==> src/rtl/seg7_pkg.sv <==
// seg7_pkg: shared code constants and scan state type for the 7-segment scan controller
package seg7_pkg;
    localparam int CODE_W = 5;
    localparam logic [CODE_W-1:0] CODE_ALL_ON     = 5'd16;
    localparam logic [CODE_W-1:0] CODE_MINUS      = 5'd17;
    localparam logic [CODE_W-1:0] CODE_UNDERSCORE = 5'd18;
    localparam logic [CODE_W-1:0] CODE_S          = 5'd19;
    localparam logic [CODE_W-1:0] CODE_OFF        = 5'd20;
    typedef enum logic {BLANK, DRIVE} scan_state_t;
endpackage

==> src/rtl/hexdigit.sv <==
// hexdigit: display code to {dp,g,f,e,d,c,b,a} pattern; dp only honoured for hex codes
module hexdigit
    import seg7_pkg::*;
(
    input  logic [CODE_W-1:0] code,
    input  logic              dp,
    output logic [7:0]        seg
);
    logic [6:0] pat;
    always_comb begin
        case (code)
            5'd0:            pat = 7'h3F;
            5'd1:            pat = 7'h06;
            5'd2:            pat = 7'h5B;
            5'd3:            pat = 7'h4F;
            5'd4:            pat = 7'h66;
            5'd5:            pat = 7'h6D;
            5'd6:            pat = 7'h7D;
            5'd7:            pat = 7'h07;
            5'd8:            pat = 7'h7F;
            5'd9:            pat = 7'h6F;
            5'd10:           pat = 7'h77;
            5'd11:           pat = 7'h7C;
            5'd12:           pat = 7'h39;
            5'd13:           pat = 7'h5E;
            5'd14:           pat = 7'h79;
            5'd15:           pat = 7'h71;
            CODE_ALL_ON:     pat = 7'h7F;
            CODE_MINUS:      pat = 7'h40;
            CODE_UNDERSCORE: pat = 7'h08;
            CODE_S:          pat = 7'h6D;
            default:         pat = 7'h00;
        endcase
    end
    assign seg = {code == CODE_ALL_ON || (code < 5'd16 && dp), pat};
endmodule

==> src/rtl/seg7_scan_ctrl.sv <==
// seg7_scan_ctrl: double-buffered time-multiplexed scan of a common-cathode 7-segment display
module seg7_scan_ctrl
    import seg7_pkg::*;
#(
    parameter int DIGITS       = 4,
    parameter int DWELL_CYCLES = 25000,
    parameter int BLANK_CYCLES = 250
) (
    input  logic                     clk,
    input  logic                     rst_n,
    input  logic                     load_valid,
    output logic                     load_ready,
    input  logic [CODE_W*DIGITS-1:0] load_codes,
    input  logic [DIGITS-1:0]        load_dp,
    input  logic                     lz_blank,
    output logic [7:0]               seg,
    output logic [DIGITS-1:0]        dig_en,
    output logic                     frame_tick
);
    localparam int MAXC  = DWELL_CYCLES > BLANK_CYCLES ? DWELL_CYCLES : BLANK_CYCLES;
    localparam int CNT_W = $clog2(MAXC + 1);
    localparam int IDX_W = DIGITS > 1 ? $clog2(DIGITS) : 1;
    localparam logic [CNT_W-1:0] DWELL_LAST = CNT_W'(DWELL_CYCLES - 1);
    localparam logic [CNT_W-1:0] BLANK_LAST = CNT_W'(BLANK_CYCLES > 0 ? BLANK_CYCLES - 1 : 0);
    localparam logic [IDX_W-1:0] IDX_LAST   = IDX_W'(DIGITS - 1);
    localparam scan_state_t      START      = BLANK_CYCLES > 0 ? BLANK : DRIVE;

    scan_state_t               state, nxt_state;
    logic [CNT_W-1:0]          cnt, nxt_cnt;
    logic [IDX_W-1:0]          idx, nxt_idx;
    logic [CODE_W*DIGITS-1:0]  disp_codes, nxt_codes, pend_codes;
    logic [DIGITS-1:0]         disp_dp, nxt_dp, pend_dp;
    logic                      pend_lz, pend_full;
    logic                      last, boundary, commit;
    logic [7:0]                dec_seg;

    // Blank zero digits from the top down until the first digit carrying a value or a dp.
    function automatic logic [CODE_W*DIGITS-1:0] lz_strip(
        input logic [CODE_W*DIGITS-1:0] c,
        input logic [DIGITS-1:0]        dp
    );
        logic run;
        run      = 1'b1;
        lz_strip = c;
        for (int i = DIGITS - 1; i >= 1; i--) begin
            run = run && c[i*CODE_W +: CODE_W] == '0 && !dp[i];
            if (run) lz_strip[i*CODE_W +: CODE_W] = CODE_OFF;
        end
    endfunction

    assign load_ready = !pend_full;

    always_comb begin
        last      = state == BLANK ? cnt == BLANK_LAST : cnt == DWELL_LAST;
        boundary  = state == DRIVE && last && idx == IDX_LAST;
        commit    = boundary && pend_full;
        nxt_cnt   = last ? '0 : cnt + 1'b1;
        nxt_state = !last ? state : state == BLANK ? DRIVE : START;
        nxt_idx   = !(state == DRIVE && last) ? idx : boundary ? '0 : idx + 1'b1;
        nxt_codes = commit ? (pend_lz ? lz_strip(pend_codes, pend_dp) : pend_codes) : disp_codes;
        nxt_dp    = commit ? pend_dp : disp_dp;
    end

    // Decoding the next-cycle digit lets seg/dig_en update together on the entry edge.
    hexdigit u_dec (
        .code (nxt_codes[nxt_idx*CODE_W +: CODE_W]),
        .dp   (nxt_dp[nxt_idx]),
        .seg  (dec_seg)
    );

    always_ff @(posedge clk or negedge rst_n) begin
        if (!rst_n) begin
            state      <= START;
            cnt        <= '0;
            idx        <= '0;
            disp_codes <= {DIGITS{CODE_OFF}};
            disp_dp    <= '0;
            pend_codes <= '0;
            pend_dp    <= '0;
            pend_lz    <= 1'b0;
            pend_full  <= 1'b0;
            seg        <= '0;
            dig_en     <= '0;
            frame_tick <= 1'b0;
        end else begin
            state      <= nxt_state;
            cnt        <= nxt_cnt;
            idx        <= nxt_idx;
            disp_codes <= nxt_codes;
            disp_dp    <= nxt_dp;
            frame_tick <= boundary;
            dig_en     <= nxt_state == DRIVE ? DIGITS'(1) << nxt_idx : '0;
            seg        <= nxt_state == DRIVE ? dec_seg : '0;
            if (commit) begin
                pend_full <= 1'b0;
            end else if (load_valid && !pend_full) begin
                pend_full  <= 1'b1;
                pend_codes <= load_codes;
                pend_dp    <= load_dp;
                pend_lz    <= lz_blank;
            end
        end
    end
endmodule

==> config.mk <==
export PLATFORM = ihp-sg13g2
export DESIGN_NAME = seg7_scan_ctrl
export DESIGN_NICKNAME = d
export VERILOG_FILES = /design/src/rtl/seg7_pkg.sv /design/src/rtl/hexdigit.sv /design/src/rtl/seg7_scan_ctrl.sv
export SDC_FILE = /design/constraint.sdc
export NUM_CORES = 1
export LEC_CHECK = 0
export BUFFER_PORTS_ARGS = -buffer_cell sg13g2_buf_2
export CAP_MARGIN = 20
export CELL_PAD_IN_SITES_DETAIL_PLACEMENT = 0
export CELL_PAD_IN_SITES_GLOBAL_PLACEMENT = 1
export CORE_MARGIN = 25
export CORE_UTILIZATION = 44
export DETAILED_ROUTE_END_ITERATION = 7
export PLACE_DENSITY = 0.85
export SYNTH_ARGS = -nofsm -noshare
export SYNTH_HDL_FRONTEND = slang
export SYNTH_SLANG_ARGS = --single-unit
export TNS_END_PERCENT = 20
==> constraint.sdc <==
create_clock -name clk -period 1.8 [get_ports clk]
set_input_delay 0.09 -clock clk [delete_from_list [all_inputs] [get_ports clk]]
set_output_delay 0.09 -clock clk [all_outputs]
set_load 0.02 [all_outputs]
# ---- Word-level counts from Yosys, hierarchy flattened
# Memories as Yosys holds them, arrays and structs flattened.
# Cells that the tools add are included.
dict set report totals {
  reg_bits 81
  word_cells 63
  romBits 224
  mem_count 1
  out_inout_bits 14
  input_bits 28
}
# name words word_bits rd rd_clocked_by_memory_dff write_ports line
set memory_table {}
lappend memory_table {{(name not given)} 32 7 1 0 0 hexdigit.sv:11} ;# case (code)
dict set report op_classes {
  n_mux 18
  bitwise_logic 1
  n_eq_ne 4
  n_addsub 2
  n_mul 1
  n_shift 2
  order_cmp 2
  n_reduce_logical 20
}
# operator n
set ops {}
lappend ops {{$mux 20} 2}
lappend ops {{$shiftx 20x6->5} 1}
lappend ops {{$add 15x1->15 const B} 1}
lappend ops {{$eq 15x15->1 const B} 1}
lappend ops {{$eq 15x8->1 const B} 1}
lappend ops {{$logic_not 5->1} 3}
lappend ops {{$mux 15} 1}
lappend ops {{$mux 5} 3}
lappend ops {{$logic_and 1x1->1} 10}
lappend ops {{$mux 4} 2}
lappend ops {{$mux 8} 1}
lappend ops {{$mux 1} 6}
lappend ops {{$eq 5x5->1 const B} 1}
lappend ops {{$lt 5x5->1 const B} 1}
lappend ops {{$mul 2x3->5 const B} 1}
lappend ops {{$logic_not 1->1} 4}
lappend ops {{$mux 2} 2}
lappend ops {{$shl 1x2->4 const A} 1}
lappend ops {{$lt 2x3->1 const B} 1}
lappend ops {{$add 2x1->2 const B} 1}
lappend ops {{$bmux 1 s2} 1}
lappend ops {{$eq 2x2->1 const B} 1}
lappend ops {{$reduce_and 2->1} 1}
lappend ops {{$reduce_bool 2->1} 1}
lappend ops {{other kinds (2)} 2}

# ---- Logic depth before layout (Yosys ltp)
# Gate-level depths: netlist of the first run.
dict set report logic_depth {
  depth_word 14
  ltp_mapped 12
}

# ---- Cells and area by module
# A second synthesis of the first run with hierarchy kept.
dict set report unflattened {
  cells_unflattened 386
  area_unflattened_um2 7424.4
}
# module area_each_um2 instances cells_each
set modules_own_cells {}
lappend modules_own_cells {seg7_scan_ctrl 6729.6 1 330}
lappend modules_own_cells {hexdigit 694.8 1 56}

# ---- Worst setup path before layout of the first run
# No wires, ideal clock.
dict set report synth_path {
  kind {reg2reg}
  start {register state}
  end {register seg[1]}
  setup_time_ns 0.127
  t_arrival_ns 1.636
  path_stages_with_launch 12
  path_slack_ns 0.037
  period_less_slack_ns 1.763
  path_cell_list {dfrbpq_1 -> buf_16 -> nor4_2 -> nand4_1 -> a21oi_2 -> mux2_2 -> a21oi_1 -> buf_2 -> nor2b_1 -> a22oi_1 -> and2_1 -> o21ai_1}
}
dict set report synth_via {
  elab_chain_len 9
}
# element line
set synth_lines {}
lappend synth_lines {{start, declared} seg7_scan_ctrl.sv:28} ;# scan_state_t state, nxt_state;
lappend synth_lines {{start signal, assigned} seg7_scan_ctrl.sv:86} ;# state <= nxt_state;
lappend synth_lines {{$mux 1} seg7_scan_ctrl.sv:54} ;# last = state == BLANK ? cnt == BLANK_LAST : cnt == DWELL_LAST;
lappend synth_lines {{$logic_and 1x1->1} {seg7_scan_ctrl.sv:55, seg7_scan_ctrl.sv:59}}
lappend synth_lines {{$logic_and 1x1->1} seg7_scan_ctrl.sv:55} ;# boundary = state == DRIVE && last && idx == IDX_LAST;
lappend synth_lines {{$mux 2 (2 in a row)} seg7_scan_ctrl.sv:59} ;# nxt_idx = !(state == DRIVE && last) ? idx : boundary ? '0 : idx + 1'b1;
lappend synth_lines {{$mul 2x3->5} seg7_scan_ctrl.sv:66} ;# .code (nxt_codes[nxt_idx*CODE_W +: CODE_W]),
lappend synth_lines {{$shiftx 20x6->5} seg7_scan_ctrl.sv:66}
lappend synth_lines {{$mem_v2 32x7} n/a}
lappend synth_lines {{$mux 8 (*)} seg7_scan_ctrl.sv:93} ;# seg <= nxt_state == DRIVE ? dec_seg : '0;
lappend synth_lines {{end signal, assigned} seg7_scan_ctrl.sv:93}
lappend synth_lines {{end, declared} seg7_scan_ctrl.sv:16} ;# output logic [7:0] seg,
# Every way passes the cells marked *; elsewhere a longest branch is shown, timed or not.
# A chain may end at the register's enable or synchronous reset.

# ---- Worst setup path in the final report of the first run
dict set report layout_path {
  start {register cnt[12]}
  end {register seg[0]}
}
dict set report layout_via {
  elab_chain_len 10
}
# element line
set layout_lines {}
lappend layout_lines {{start, declared} seg7_scan_ctrl.sv:29} ;# logic [CNT_W-1:0] cnt, nxt_cnt;
lappend layout_lines {{start signal, assigned} seg7_scan_ctrl.sv:87} ;# cnt <= nxt_cnt;
lappend layout_lines {{$eq 15x8->1 / $eq 15x15->1 (equally long branches)} seg7_scan_ctrl.sv:54}
lappend layout_lines {{$mux 1 (*)} seg7_scan_ctrl.sv:54}
lappend layout_lines {{$logic_and 1x1->1} {seg7_scan_ctrl.sv:55, seg7_scan_ctrl.sv:59}}
lappend layout_lines {{$logic_and 1x1->1} seg7_scan_ctrl.sv:55}
lappend layout_lines {{$mux 2 (2 in a row)} seg7_scan_ctrl.sv:59}
lappend layout_lines {{$mul 2x3->5} seg7_scan_ctrl.sv:66}
lappend layout_lines {{$shiftx 20x6->5} seg7_scan_ctrl.sv:66}
lappend layout_lines {{$mem_v2 32x7} n/a}
lappend layout_lines {{$mux 8 (*)} seg7_scan_ctrl.sv:93}
# Marked as above.

==> results summary, run 1 <==
The total wire length came out at 13,140 um. The critical path capture point type is a flop. The tree is rooted in a sg13g2_buf_4.

The total iterations of the first detailed-routing run came out at 4. The relative contribution of sequential cells to total power is 0.656. After detailed routing, the average wire length per cell comes to 24.84 um. The kind of start point of the critical path is a flop.

The area added between synthesis and finish is 23.60%. The starting density of the core came out at 0.4578. The headroom to the max-slew limit is 0.8869. The start of the worst register-to-register path is cnt[12].

The overall global routing resource usage is 0.05687. The most used flip-flop cell after synthesis is sg13g2_dfrbpq_1. Leaving out fill and tap cells, the most frequent cells in the layout are 72 x sg13g2_dfrbpq_1, 64 x sg13g2_buf_1, 47 x sg13g2_buf_2.

The maximum buffer depth of the clock tree is 2. The checks that failed: max-fanout violations. The number of global-route vias before repair is 3,151. The total count of hold-check failures in the final report is 0. The Metal3 routed wirelength is 5572 um. The slew at the pin closest to its max-slew limit is 283.7 ps. Internal power comes to between 3 and 4 mW. The total core area came out at around 16,000 sq um. The tapcell count came out at 0. The DRC violation total after the first TritonRoute iteration came out at 160. The total Metal4 wirelength after detailed routing came out at 407 um.

The first-pass GRT wire length came out at 20,470 um. The total of flip-flops plus latches after synthesis came out at a little over 80. The number of CTS-inserted buffers is 17. The arrival time of the worst setup path is 1970 ps. Setup repair after global routing could not meet its margin everywhere.

The max-fanout violation count was 1. The average via count per standard cell is 5.862. The total power per unit cell area is 414.4 nW/um^2. TritonCTS built the clock tree. The highest routed metal layer is Metal5. The total leakage power came out at 497.5 nW. The worst register-to-register path has a depth of 12. The clock edge transition at the registers on the reported setup and hold paths is 40 ps. At the end of routability-driven placement, the weighted congestion stood at just over 0.5. The number of cells in the finished layout apart from fillers is between 500 and 600. The layout cell share with drive strength beyond 1 came out at 0.1966. After legalization and detailed placement, the total HPWL measured around 9800 um. The number of setup violations in the final report came out at 0. The level count of the clock H-tree came out at 4.

The min-delay analysis places its worst path in the category reg -> reg. The number of sinks driven by the clock tree is 81. The die span in x came out at 179.0 um. 0 antenna diodes ended up in the layout. Of the total power, the clock network draws 0.315. Once placement finished, the instance area stood at roughly 7900 sq um. The number of placement rows came out at 33. Port buffering added 41 buffers.

The initial antenna violation count is 0. The critical path is of the reg -> reg type. Summed over all nets, the switching power comes to around 0.54 mW. The chip height is 179.0 um. The post-synthesis instance total is 376. Of the total power, the share spent switching nets is 0.1441. Leaving out fill and tap cells, the most frequent cell in the layout is sg13g2_dfrbpq_1. The aggregate global routing overflow is 0. Synthesis produced a netlist with a net count of around 400. The post-route Metal2 wirelength came out at 7124 um.

The cell area after technology mapping came out at approximately 7300 sq um. The final layout net count is 544. The overall power of the completed layout came out at about 3.7 mW. The largest vdd supply drop came out at roughly 0.0055 V. A synthesized cell averages between 15 and 20 sq um. The setup slack at placement is -107.2 ps. The die outline area is approximately 32,000 sq um. The worst hold path begins at cnt[2]. For the worst-skew pair, the clock arrives at the later sink with an insertion delay of ~340 ps. The utilization of the core after routing came out at 0.5659.

The distinct cell type count of the synthesized netlist is 40. The critical path starts at cnt[12]. Between clock sinks in the finished design, the worst skew comes to 8.147 ps. The number of routed nets with antenna violations is 0.

The flow ran to the end, but the final reports show violations. After detailed routing, the number of remaining DRC violations is 0. The max-capacitance violation count is 0. The critical-path maximum fanout came out at 6. The total vias in the final route is 3,101. The largest net degree at the start of global routing is 17. In the post-route analysis, the smallest setup slack over all paths is around 16 ps. The share of the clock period used by the worst path came out at 0.9911.

The maximum achievable frequency is 560.5 MHz. The count of cells along the worst hold path came out at 1. The number of slew-limit violations in the final report is 0. For this run, the number of Yosys warnings is 1. The clock period minus final worst setup slack came out at about 1800 ps.

The critical path required time came out at 1990 ps. The part of the power in combinational logic came out at 0.029. The top-level I/O count came out at 42. Once placement completed, the tool counted placed cells totaling 454. The proportion of synthesized chip area in sequential cells came out at 0.5422. The post-route cell area is 9047 sq um.
## critical path: stages, from the launching register on
cell and delay [ps]:
sg13g2_dfrbpq_2 190, sg13g2_nor4_2 180, sg13g2_nand4_1 180, sg13g2_a21oi_2 150, sg13g2_buf_1 110, sg13g2_buf_1 70, sg13g2_mux2_2 180, sg13g2_a21oi_2 130
sg13g2_buf_8 110, sg13g2_xnor2_1 80, sg13g2_nand2_1 60, sg13g2_o21ai_1 70, sg13g2_a221oi_1 140
## sequential cells by signal, indices dropped and copies added (netlist names), 2 cells and up
signal / flops
seg: 8
pend_codes: 20
disp_dp: 4
disp_codes: 20
cnt: 15
pend_dp: 4
dig_en: 4
idx: 2
## stage by stage
step	TNS [ps]	hold slack (ps)
2_1_floorplan	0	185.6
5_1_grt	-221.8	269.8
3_5_place_dp	-415.1	259.7
3_3_place_gp	0	255.8
6_report	0	294.5
4_1_cts	0	273.0
## cells in the mapped netlist, types with 2 or more instances
cell | count | area, sq um
sg13g2_mux4_1 | 2 | 76.20
sg13g2_nand3_1 | 8 | 72.58
sg13g2_xor2_1 | 7 | 101.6
sg13g2_inv_1 | 14 | 76.20
sg13g2_mux2_1 | 46 | 834.6
sg13g2_nand4_1 | 10 | 108.9
sg13g2_a22oi_1 | 6 | 65.09
sg13g2_mux2_2 | 4 | 79.83
sg13g2_nor2_1 | 29 | 210.5
sg13g2_buf_1 | 12 | 87.09
sg13g2_dfrbpq_1 | 81 | 3968
sg13g2_nor3_1 | 9 | 81.65
sg13g2_and2_2 | 2 | 21.77
sg13g2_and2_1 | 7 | 63.50
sg13g2_and4_1 | 4 | 58.06
sg13g2_a221oi_1 | 4 | 58.06
sg13g2_xnor2_1 | 11 | 159.7
sg13g2_nor4_1 | 3 | 32.66
sg13g2_a21oi_1 | 17 | 154.2
sg13g2_and3_1 | 2 | 25.40
sg13g2_buf_2 | 4 | 36.29
sg13g2_nand2b_1 | 7 | 63.50
sg13g2_nand3b_1 | 2 | 25.40
sg13g2_a21o_1 | 5 | 63.50
sg13g2_or2_1 | 2 | 18.14
sg13g2_a21oi_2 | 2 | 29.03
sg13g2_inv_2 | 2 | 14.52
sg13g2_or3_1 | 2 | 25.40
sg13g2_nor2b_1 | 9 | 81.65
sg13g2_buf_4 | 3 | 43.55
sg13g2_nor2_2 | 2 | 21.77
sg13g2_o21ai_1 | 27 | 244.9
sg13g2_nand2_1 | 24 | 174.2
## per-layer routing
metal	up-vias	global-route usage
Metal5	-	0
Metal2	1347	0.1447
Metal3	78	0.08825
Metal1	1671	-
Metal4	5	0.0008578
## cells by family (layout without fill, tap and decap cells)
kind of cell / count (synthesis) / after routing / synth area share
AND/OR/NAND/NOR: 126 / 126 / 0.1562
flip-flops: 81 / 81 / 0.5422
AO/OA/AOI/OAI: 62 / 62 / 0.08599
multiplexers: 52 / 52 / 0.1354
buffers and inverters: 37 / 190 / 0.04462
XOR/XNOR: 18 / 18 / 0.03570
## area by class of cell
cell class	count	area [sq um]
Fill cell	829	6940
Sequential cell	81	3984
Multi-Input combinational cell	258	3070
Timing Repair Buffer	142	1426
Clock buffer	17	391.9
Inverter	16	92.53
Clock inverter	15	81.65
## repair_timing
| item | CTS | global route |
|---|---|---|
| resized for setup | 4 | 23 |
| endpoints found under the hold margin | 27 | 0 |
| setup endpoints to repair | 7 | 21 |
| hold buffers | 27 | 0 |
| setup buffers | 6 | 10 |
| pin swaps | 4 | 9 |
## power groups by stage
stage	logic [mW]	registers (mW)	clock network (mW)
after global routing	0.117	2.46	1.27
after detailed placement	0.0714	2.48	0
final	0.107	2.46	1.18
after floorplan	0.0206	2.48	0
after CTS	0.107	2.46	1.20
after global placement	0.0698	2.48	0
## path summary, 6_finish.rpt
check / endpoint / slack [ps]
hold reg to reg: cnt[2] / 290
setup reg to reg: seg[0] / 20
min in group asynchronous: disp_dp[2] / 330
setup / recovery: seg[0] / 20
hold / removal: cnt[2] / 290
max in group asynchronous: dig_en[2] / 830
(Power assumes the default switching activity.)
==> run 2, diff against run 1 <==
--- a/config.mk
+++ b/config.mk
@@ -10,9 +10,9 @@
 export CELL_PAD_IN_SITES_DETAIL_PLACEMENT = 0
 export CELL_PAD_IN_SITES_GLOBAL_PLACEMENT = 1
 export CORE_MARGIN = 25
-export CORE_UTILIZATION = 44
+export CORE_UTILIZATION = 52
 export DETAILED_ROUTE_END_ITERATION = 7
-export PLACE_DENSITY = 0.85
+export PLACE_DENSITY = 0.94
 export SYNTH_ARGS = -nofsm -noshare
 export SYNTH_HDL_FRONTEND = slang
 export SYNTH_SLANG_ARGS = --single-unit
==> constraint.sdc (replaced) <==
create_clock -name clk -period 2.3 [get_ports clk]
set_input_delay 0.115 -clock clk [delete_from_list [all_inputs] [get_ports clk]]
set_output_delay 0.115 -clock clk [all_outputs]
set_load 0.02 [all_outputs]
==> run 2 against run 1 <==
The run still ends with max-fanout violations unresolved. Sequential share of layout area grew 1.9 points. Power fell by 22%. Critical endpoint is now seg[2]. Fmax shrank 16%. Via count down 3.1%. Hold slack got worse by 280 ps. First-iteration DRC count rose by 29%. Global-route usage rose by 0.46 points. Clock power shrank 22%.
==> results summary, run 2 (synthesis gave the netlist of run 1 again) <==
The average detailed-routed wire length per instance came out at 25.26 um. The worst hold slack is 17.96 ps. The first detailed-routing pass ran for 4 iterations. The library cell used most frequently in the layout, excluding fill and tap cells, is sg13g2_dfrbpq_1. The initial antenna violation count is 0. After clock tree synthesis, the clock-pin slew on the worst setup and hold paths is 40 ps.

The layout cell share with drive strength beyond 1 came out at 0.1524. The floorplan step set the die height to 168.6 um. For this run the aggregate overflow at the end of global routing stands at 0. STA classifies the critical path endpoint as a flop. The number of sinks driven by the clock tree came out at slightly above 80. The internal power of the cells is ~2.5 mW. After detailed routing, the Metal4 layer carries 463 um of wire. The type of the setup path with the least slack is reg -> reg. The maximum buffer depth of the clock tree is 2. The placed instances occupy a cell area of 7731 sq um. The cell chosen for the clock root is sg13g2_buf_4. The arrival time of the worst setup path is 2330 ps. The first global-routing pass estimated approximately 20,000 um of wire.

The max-fanout violation count came out at 1. The level count of the clock H-tree came out at 4. The total core area is 13,840 sq um. The die covers 28,440 sq um. The number of CTS-inserted buffers came out at 17. The flow inserted 0 tap cells. The largest registers in the layout are disp_codes: 20 flops, pend_codes: 20 flops, cnt: 15 flops.

The number of routed nets with antenna violations came out at 0. Across the run, the number of max-cap violations was 0. The number of placement rows is 31. The relative contribution of the clock network to total power came out at 0.315. In the final routing, the length of wire on Metal2 measures approximately 6500 um. In this run the tightest slew margin relative to its limit is 0.8272.

In this run the power density over the cells is between 300 and 400 nW/um^2. The routability congestion estimate came out at 0.4949. The largest net degree at the start of global routing came out at 17. The count of port buffers added during placement is 41. The antenna cell count is 0. The clock period minus final worst setup slack is roughly 2100 ps. The Metal3 routed wirelength is 5400 um. The number of placed instances, taps included came out at between 400 and 500. Dividing the final minimum period by the clock period gives 0.9239. The share of total power dissipated in sequential elements is 0.656. The part of the power in combinational logic is 0.028. The slew at the pin closest to its max-slew limit came out at 433.3 ps. The overall global routing resource usage came out at 0.06151. Once layout is complete, the cells apart from fillers number roughly 490. The total vias in the final route is 3,004.

The total count of hold-check failures in the final report came to 0. The setup skew after layout is 8.244 ps. STA puts the critical path data required time at 2510 ps. Of the total power, the share spent switching nets is 0.1444. The die is 168.6 um wide. The number of slew-limit violations in the final report came to 0. The total leakage power is 390.3 nW. Detailed placement finished with a half-perimeter wire length of about 9000 um. The run finished, with violations left. The final reports fail on max-fanout violations.

The number of setup violations in the final report came out at 0. The critical-path maximum fanout came out at 7. Setup repair after global routing left no endpoint under its margin. The maximum achievable frequency came out at between 400 and 500 MHz. In this run the count of I/O pins placed on the die edge is 42. Summed over all failing endpoints, the final setup total negative slack is 0 ps.

The total wire length came out at 12,430 um. The number of global-route vias before repair came to 3,085. From synthesis to final layout, the design area changed by 17.90%. The final layout net count came out at 507. The largest vdd supply drop is 0.004252 V. The number of gates resized after cts is 0.

For this configuration, the core starts out at a cell density of 0.5290. The clock latency at the later pin of the worst-skew pair is 340 ps. The number of inserted filler cells in the final layout came out at 645. In this run the worst hold path is classified as in -> async. In this run the power spent charging and discharging nets is 0.4232 mW. The DRC violation total after the first TritonRoute iteration came out at 207.

Using the TritonRoute via totals, the vias-per-cell ratio works out to between 6 and 7. Leaving out fill and tap cells, the most frequent cells in the layout are 81 x sg13g2_dfrbpq_1, 46 x sg13g2_mux2_1, 41 x sg13g2_buf_2. TritonCTS built the clock tree. The number of design rule violations left after detail routing came out at 0. The post-route cell area came out at 8629 sq um. STA classifies the critical path startpoint as a flop.
## run 2: cell count changes in the layout (fill, tap and decap cells not counted), moves of 6 or more
| cell | change |
|---|---|
| sg13g2_dfrbpq_1 | +9 |
| sg13g2_dfrbpq_2 | -9 |
| sg13g2_buf_2 | -6 |
| sg13g2_buf_1 | -26 |
## run 2: per-layer routing
layer | GRT usage | share of wire | vias up
Metal1 | - | - | 1601
Metal2 | 0.1564 | 0.53 | 1317
Metal3 | 0.09631 | 0.43 | 82
Metal4 | 0 | 0.037 | 4
Metal5 | 0 | 0.0014 | -
## run 2: power groups by stage
stage                     Combinational, mW  Clock [mW]  Sequential [mW]
after floorplan                      0.0161           0             1.94
after global placement               0.0537           0             1.94
after detailed placement             0.0552           0             1.94
after CTS                            0.0823       0.952             1.92
after global routing                 0.0902        1.01             1.92
final                                0.0831       0.925             1.92
## run 2: timing repair
item,in CTS,in global routing
hold buffers,26,0
hold endpoints to repair,26,0
setup endpoints to repair,0,0
setup buffers,0,0
## run 2: area by class of cell
class	instances	area [sq um]	area share
clock buffers	17	391.9	0.04542
clock inverters	15	81.65	0.009462
inverters	16	90.72	0.01051
multi-input cells	258	3025	0.3505
flip-flops and latches	81	3968	0.4598
repair buffers	105	1072	0.1243
## run 2: path summary, 6_finish.rpt
path	from	endpoint	slack, ps	depth (start not counted)
max in group asynchronous	rst_n	disp_codes[15]	1590	4
worst max-delay path	cnt[1]	seg[2]	180	11
worst min-delay path	rst_n	seg[0]	20	1
min in group clk	disp_codes[4]	disp_codes[4]	300	2
worst min register to register	disp_codes[4]	disp_codes[4]	300	2
worst max register to register	cnt[1]	seg[2]	180	11
## run 2: metrics by stage
step | power [mW] | setup slack [ps] | utilization
floorplan | 1.956 | 536.8 | -
global route | 3.022 | 43.92 | 0.6237
CTS | 2.957 | 224.2 | 0.6237
finish | 2.931 | 175.1 | 0.6237
global placement | 1.996 | 320.8 | 0.5587
detailed placement | 1.998 | 225.4 | 0.5587
## run 2: critical path, cell delays in order, from the launching register on
cell             delay [ps]
sg13g2_dfrbpq_1         220
sg13g2_and3_1           220
sg13g2_nand4_1          250
sg13g2_a21oi_2          240
sg13g2_buf_1            190
sg13g2_or3_2            130
sg13g2_and4_1           220
sg13g2_buf_1            180
sg13g2_inv_2            100
sg13g2_nor2_1            80
sg13g2_a22oi_1           80
sg13g2_a21oi_1           90
==> run 3, diff against run 2 <==
--- a/config.mk
+++ b/config.mk
@@ -5,13 +5,13 @@
 export SDC_FILE = /design/constraint.sdc
 export NUM_CORES = 1
 export LEC_CHECK = 0
-export BUFFER_PORTS_ARGS = -buffer_cell sg13g2_buf_2
 export CAP_MARGIN = 20
 export CELL_PAD_IN_SITES_DETAIL_PLACEMENT = 0
 export CELL_PAD_IN_SITES_GLOBAL_PLACEMENT = 1
 export CORE_MARGIN = 25
-export CORE_UTILIZATION = 52
+export CORE_UTILIZATION = 55
 export DETAILED_ROUTE_END_ITERATION = 7
+export DONT_BUFFER_PORTS = 1
 export PLACE_DENSITY = 0.94
 export SYNTH_ARGS = -nofsm -noshare
 export SYNTH_HDL_FRONTEND = slang
==> run 3 against run 2 <==
The run still ends with max-fanout violations unresolved. Via count fell by 4.0%. Critical path depth did not move. Setup slack improved by 22 ps. Combinational power fell by 15%. First-iteration DRC count fell by 11%. Power fell by 0.44%. Final area fell by 3.7%. Global-route usage barely moved. Largest power group unchanged. Highest routed layer is now Metal4.
==> results summary, run 3 (synthesis gave the netlist of run 1 again) <==
The run finished, with violations left. The checks that failed: max-fanout violations. STA puts the critical path data arrival time at between 2000 and 2500 ps. The number of global-route vias before repair was between 2,000 and 3,000. The cell family contributing the most delay on the critical path is simple AND/OR/NAND/NOR gates. The slew at the pin closest to its max-slew limit is roughly 440 ps. The level count of the clock H-tree is 4. The maximum achievable frequency came out at 475.6 MHz. STA classifies the critical path startpoint as a flop. Walking the worst path, the cells encountered are nor4_1, nand4_1, a21oi_2, buf_1, mux2_2, a22oi_1, and2_2, buf_1, mux2_1, a22oi_1, a21oi_1. The routed design uses 209 um of Metal4 wire. In the routed design, unresolved DRC markers number 0.

The number of slew-limit violations in the final report is 0. The DRC violation total after the first TritonRoute iteration came out at 185. The detail route stage leaves a number of antenna-violating nets equal to 0. The path class of the lowest-slack min-delay path is in -> reg. Subtracting the final worst setup slack from the clock period gives 2102 ps. The number of clock buffers added by TritonCTS is 17. The die span in x came out at 165.4 um. The utilization of the core after routing is 0.6388. In the layout the commonest cells are 81 x sg13g2_dfrbpq_1, 46 x sg13g2_mux2_1, 43 x sg13g2_buf_1.

The total half-perimeter wirelength after legalization and detailed placement came out at 8303 um. The number of placement rows is 30. TritonCTS built the clock tree. The core region is 13,010 sq um. The total vias in the final route came out at 2,884. The number of placed instances, taps included came out at roughly 380. The cell chosen for the clock root is sg13g2_buf_4. At the later pin of the worst-skew pair, clock insertion delay measures approximately 340 ps. The overall global routing resource usage came out at 0.06107. The share of the clock period used by the worst path came out at 0.9141. The total power per unit cell area came out at ~350 nW/um^2.

The average detailed-routed wire length per instance came out at 26.67 um. The worst setup path is of the reg -> reg kind. The antenna cell count is 0. The die outline area is 27,340 sq um. The delay contributed by the slowest stage of the critical path is 320 ps. The flow inserted 0 tap cells. The initial antenna violation count was 0. The maximum buffer depth of the clock tree came out at 2.

The total count of hold-check failures in the final report is 0. The total negative slack for setup checks is 0 ps. Setup repair after global routing left no endpoint under its margin. The total wire length is 12,190 um.

The total iterations of the first detailed-routing run came out at 4. The number of setup violations in the final report came out at 0. The number of cells in the finished layout apart from fillers is 457.

The post-route Metal2 wirelength came out at 6338 um. In the final layout, the share of cells above drive strength 1 is 0.07440. The count of port buffers added during placement is 0. For this configuration, the core starts out at a cell density of 0.5626. The top-level I/O count came out at 42.

The aggregate global routing overflow came out at 0. The clock edge transition at the registers on the reported setup and hold paths came out at about 30 ps. Relative to the synthesized area, the layout overhead comes to 13.53%. The largest vdd supply drop is 0.007415 V. The first global-routing pass estimated 18,510 um of wire. The max-capacitance violation count came out at 0.

The critical path required time is 2510 ps. The max-fanout violation count came to 1. The largest registers in the layout are disp_codes: 20 flops, pend_codes: 20 flops, cnt: 15 flops. The final layout net count is 472. The largest net degree at the start of global routing came out at 82. The average via count per standard cell came out at 6.311. STA classifies the critical path endpoint as a flop. Leaving out fill and tap cells, the most frequent cell in the layout is sg13g2_dfrbpq_1.

Along the worst path, the maximum fanout reaches 8. Detailed routing placed a total of roughly 5600 um of wire on Metal3. The headroom to the max-slew limit came out at 0.8238. The largest individual stage delay along the critical path comes from the cell sg13g2_nor4_1.

The number of sinks driven by the clock tree came out at 81. The total leakage power is 347.5 nW. The clock arrives with 5.831 ps of skew. The chip height is ~170 um. At the end of routability-driven placement, the weighted congestion stood at 0.4887. The critical path contains buffers and inverters numbering 2 combined.
## run 3: cell types whose count changed in the layout (fill, tap and decap cells not counted)
cell                  change
sg13g2_buf_1              +5
sg13g2_dlygate4sd3_1      +1
sg13g2_buf_2             -41
## run 3: where the power goes
part	internal (mW)	switching, mW	total, mW
combinational	0.0410	0.0299	0.0710
clock	0.544	0.379	0.923
sequential	1.91	0.0109	1.92
total	2.50	0.420	2.92
## run 3: final cells by class
class                   instances  area (sq um)
repair buffers                 70         753.0
clock buffers                  17         391.9
clock inverters                15         81.65
fillers                       617          4699
inverters                      16         90.72
multi-input cells             258          3025
flip-flops and latches         81          3968
## run 3: what timing repair did
action,4_1_cts,5_1_grt
hold buffers,27,0
endpoints found under the hold margin,107,0
gates resized for setup,0,0
setup buffers,0,0
endpoints found under the setup margin,0,1
## run 3: metal layers
metal   GRT usage  part of all wire
Metal4          0             0.017
Metal2     0.1553              0.52
Metal3    0.09575              0.46
Metal5          0                 0
## run 3: path summary, 6_finish.rpt
| path | slack, ps | from | depth (start not counted) | end |
|---|---|---|---|---|
| setup / recovery | 200 | cnt[12] | 11 | seg[2] |
| hold / removal | 130 | load_valid | 2 | pend_codes[14] |
| setup reg to reg | 200 | cnt[12] | 11 | seg[2] |
| hold reg to reg | 300 | cnt[0] | 1 | cnt[0] |
| max in group asynchronous | 1070 | rst_n | 5 | disp_codes[11] |
| min in group asynchronous | 450 | rst_n | 2 | pend_codes[4] |
## run 3: per-stage QoR
step	total power, mW	hold slack (ps)	setup WS (ps)	instance area (sq um)
after floorplan	1.956	210.6	536.8	7319
after global placement	1.961	213.9	311.9	7294
after detailed placement	1.962	217.0	201.0	7294
after CTS	2.936	110.3	143.2	8208
after global routing	2.999	113.0	12.57	8310
final	2.918	126.9	197.6	8310
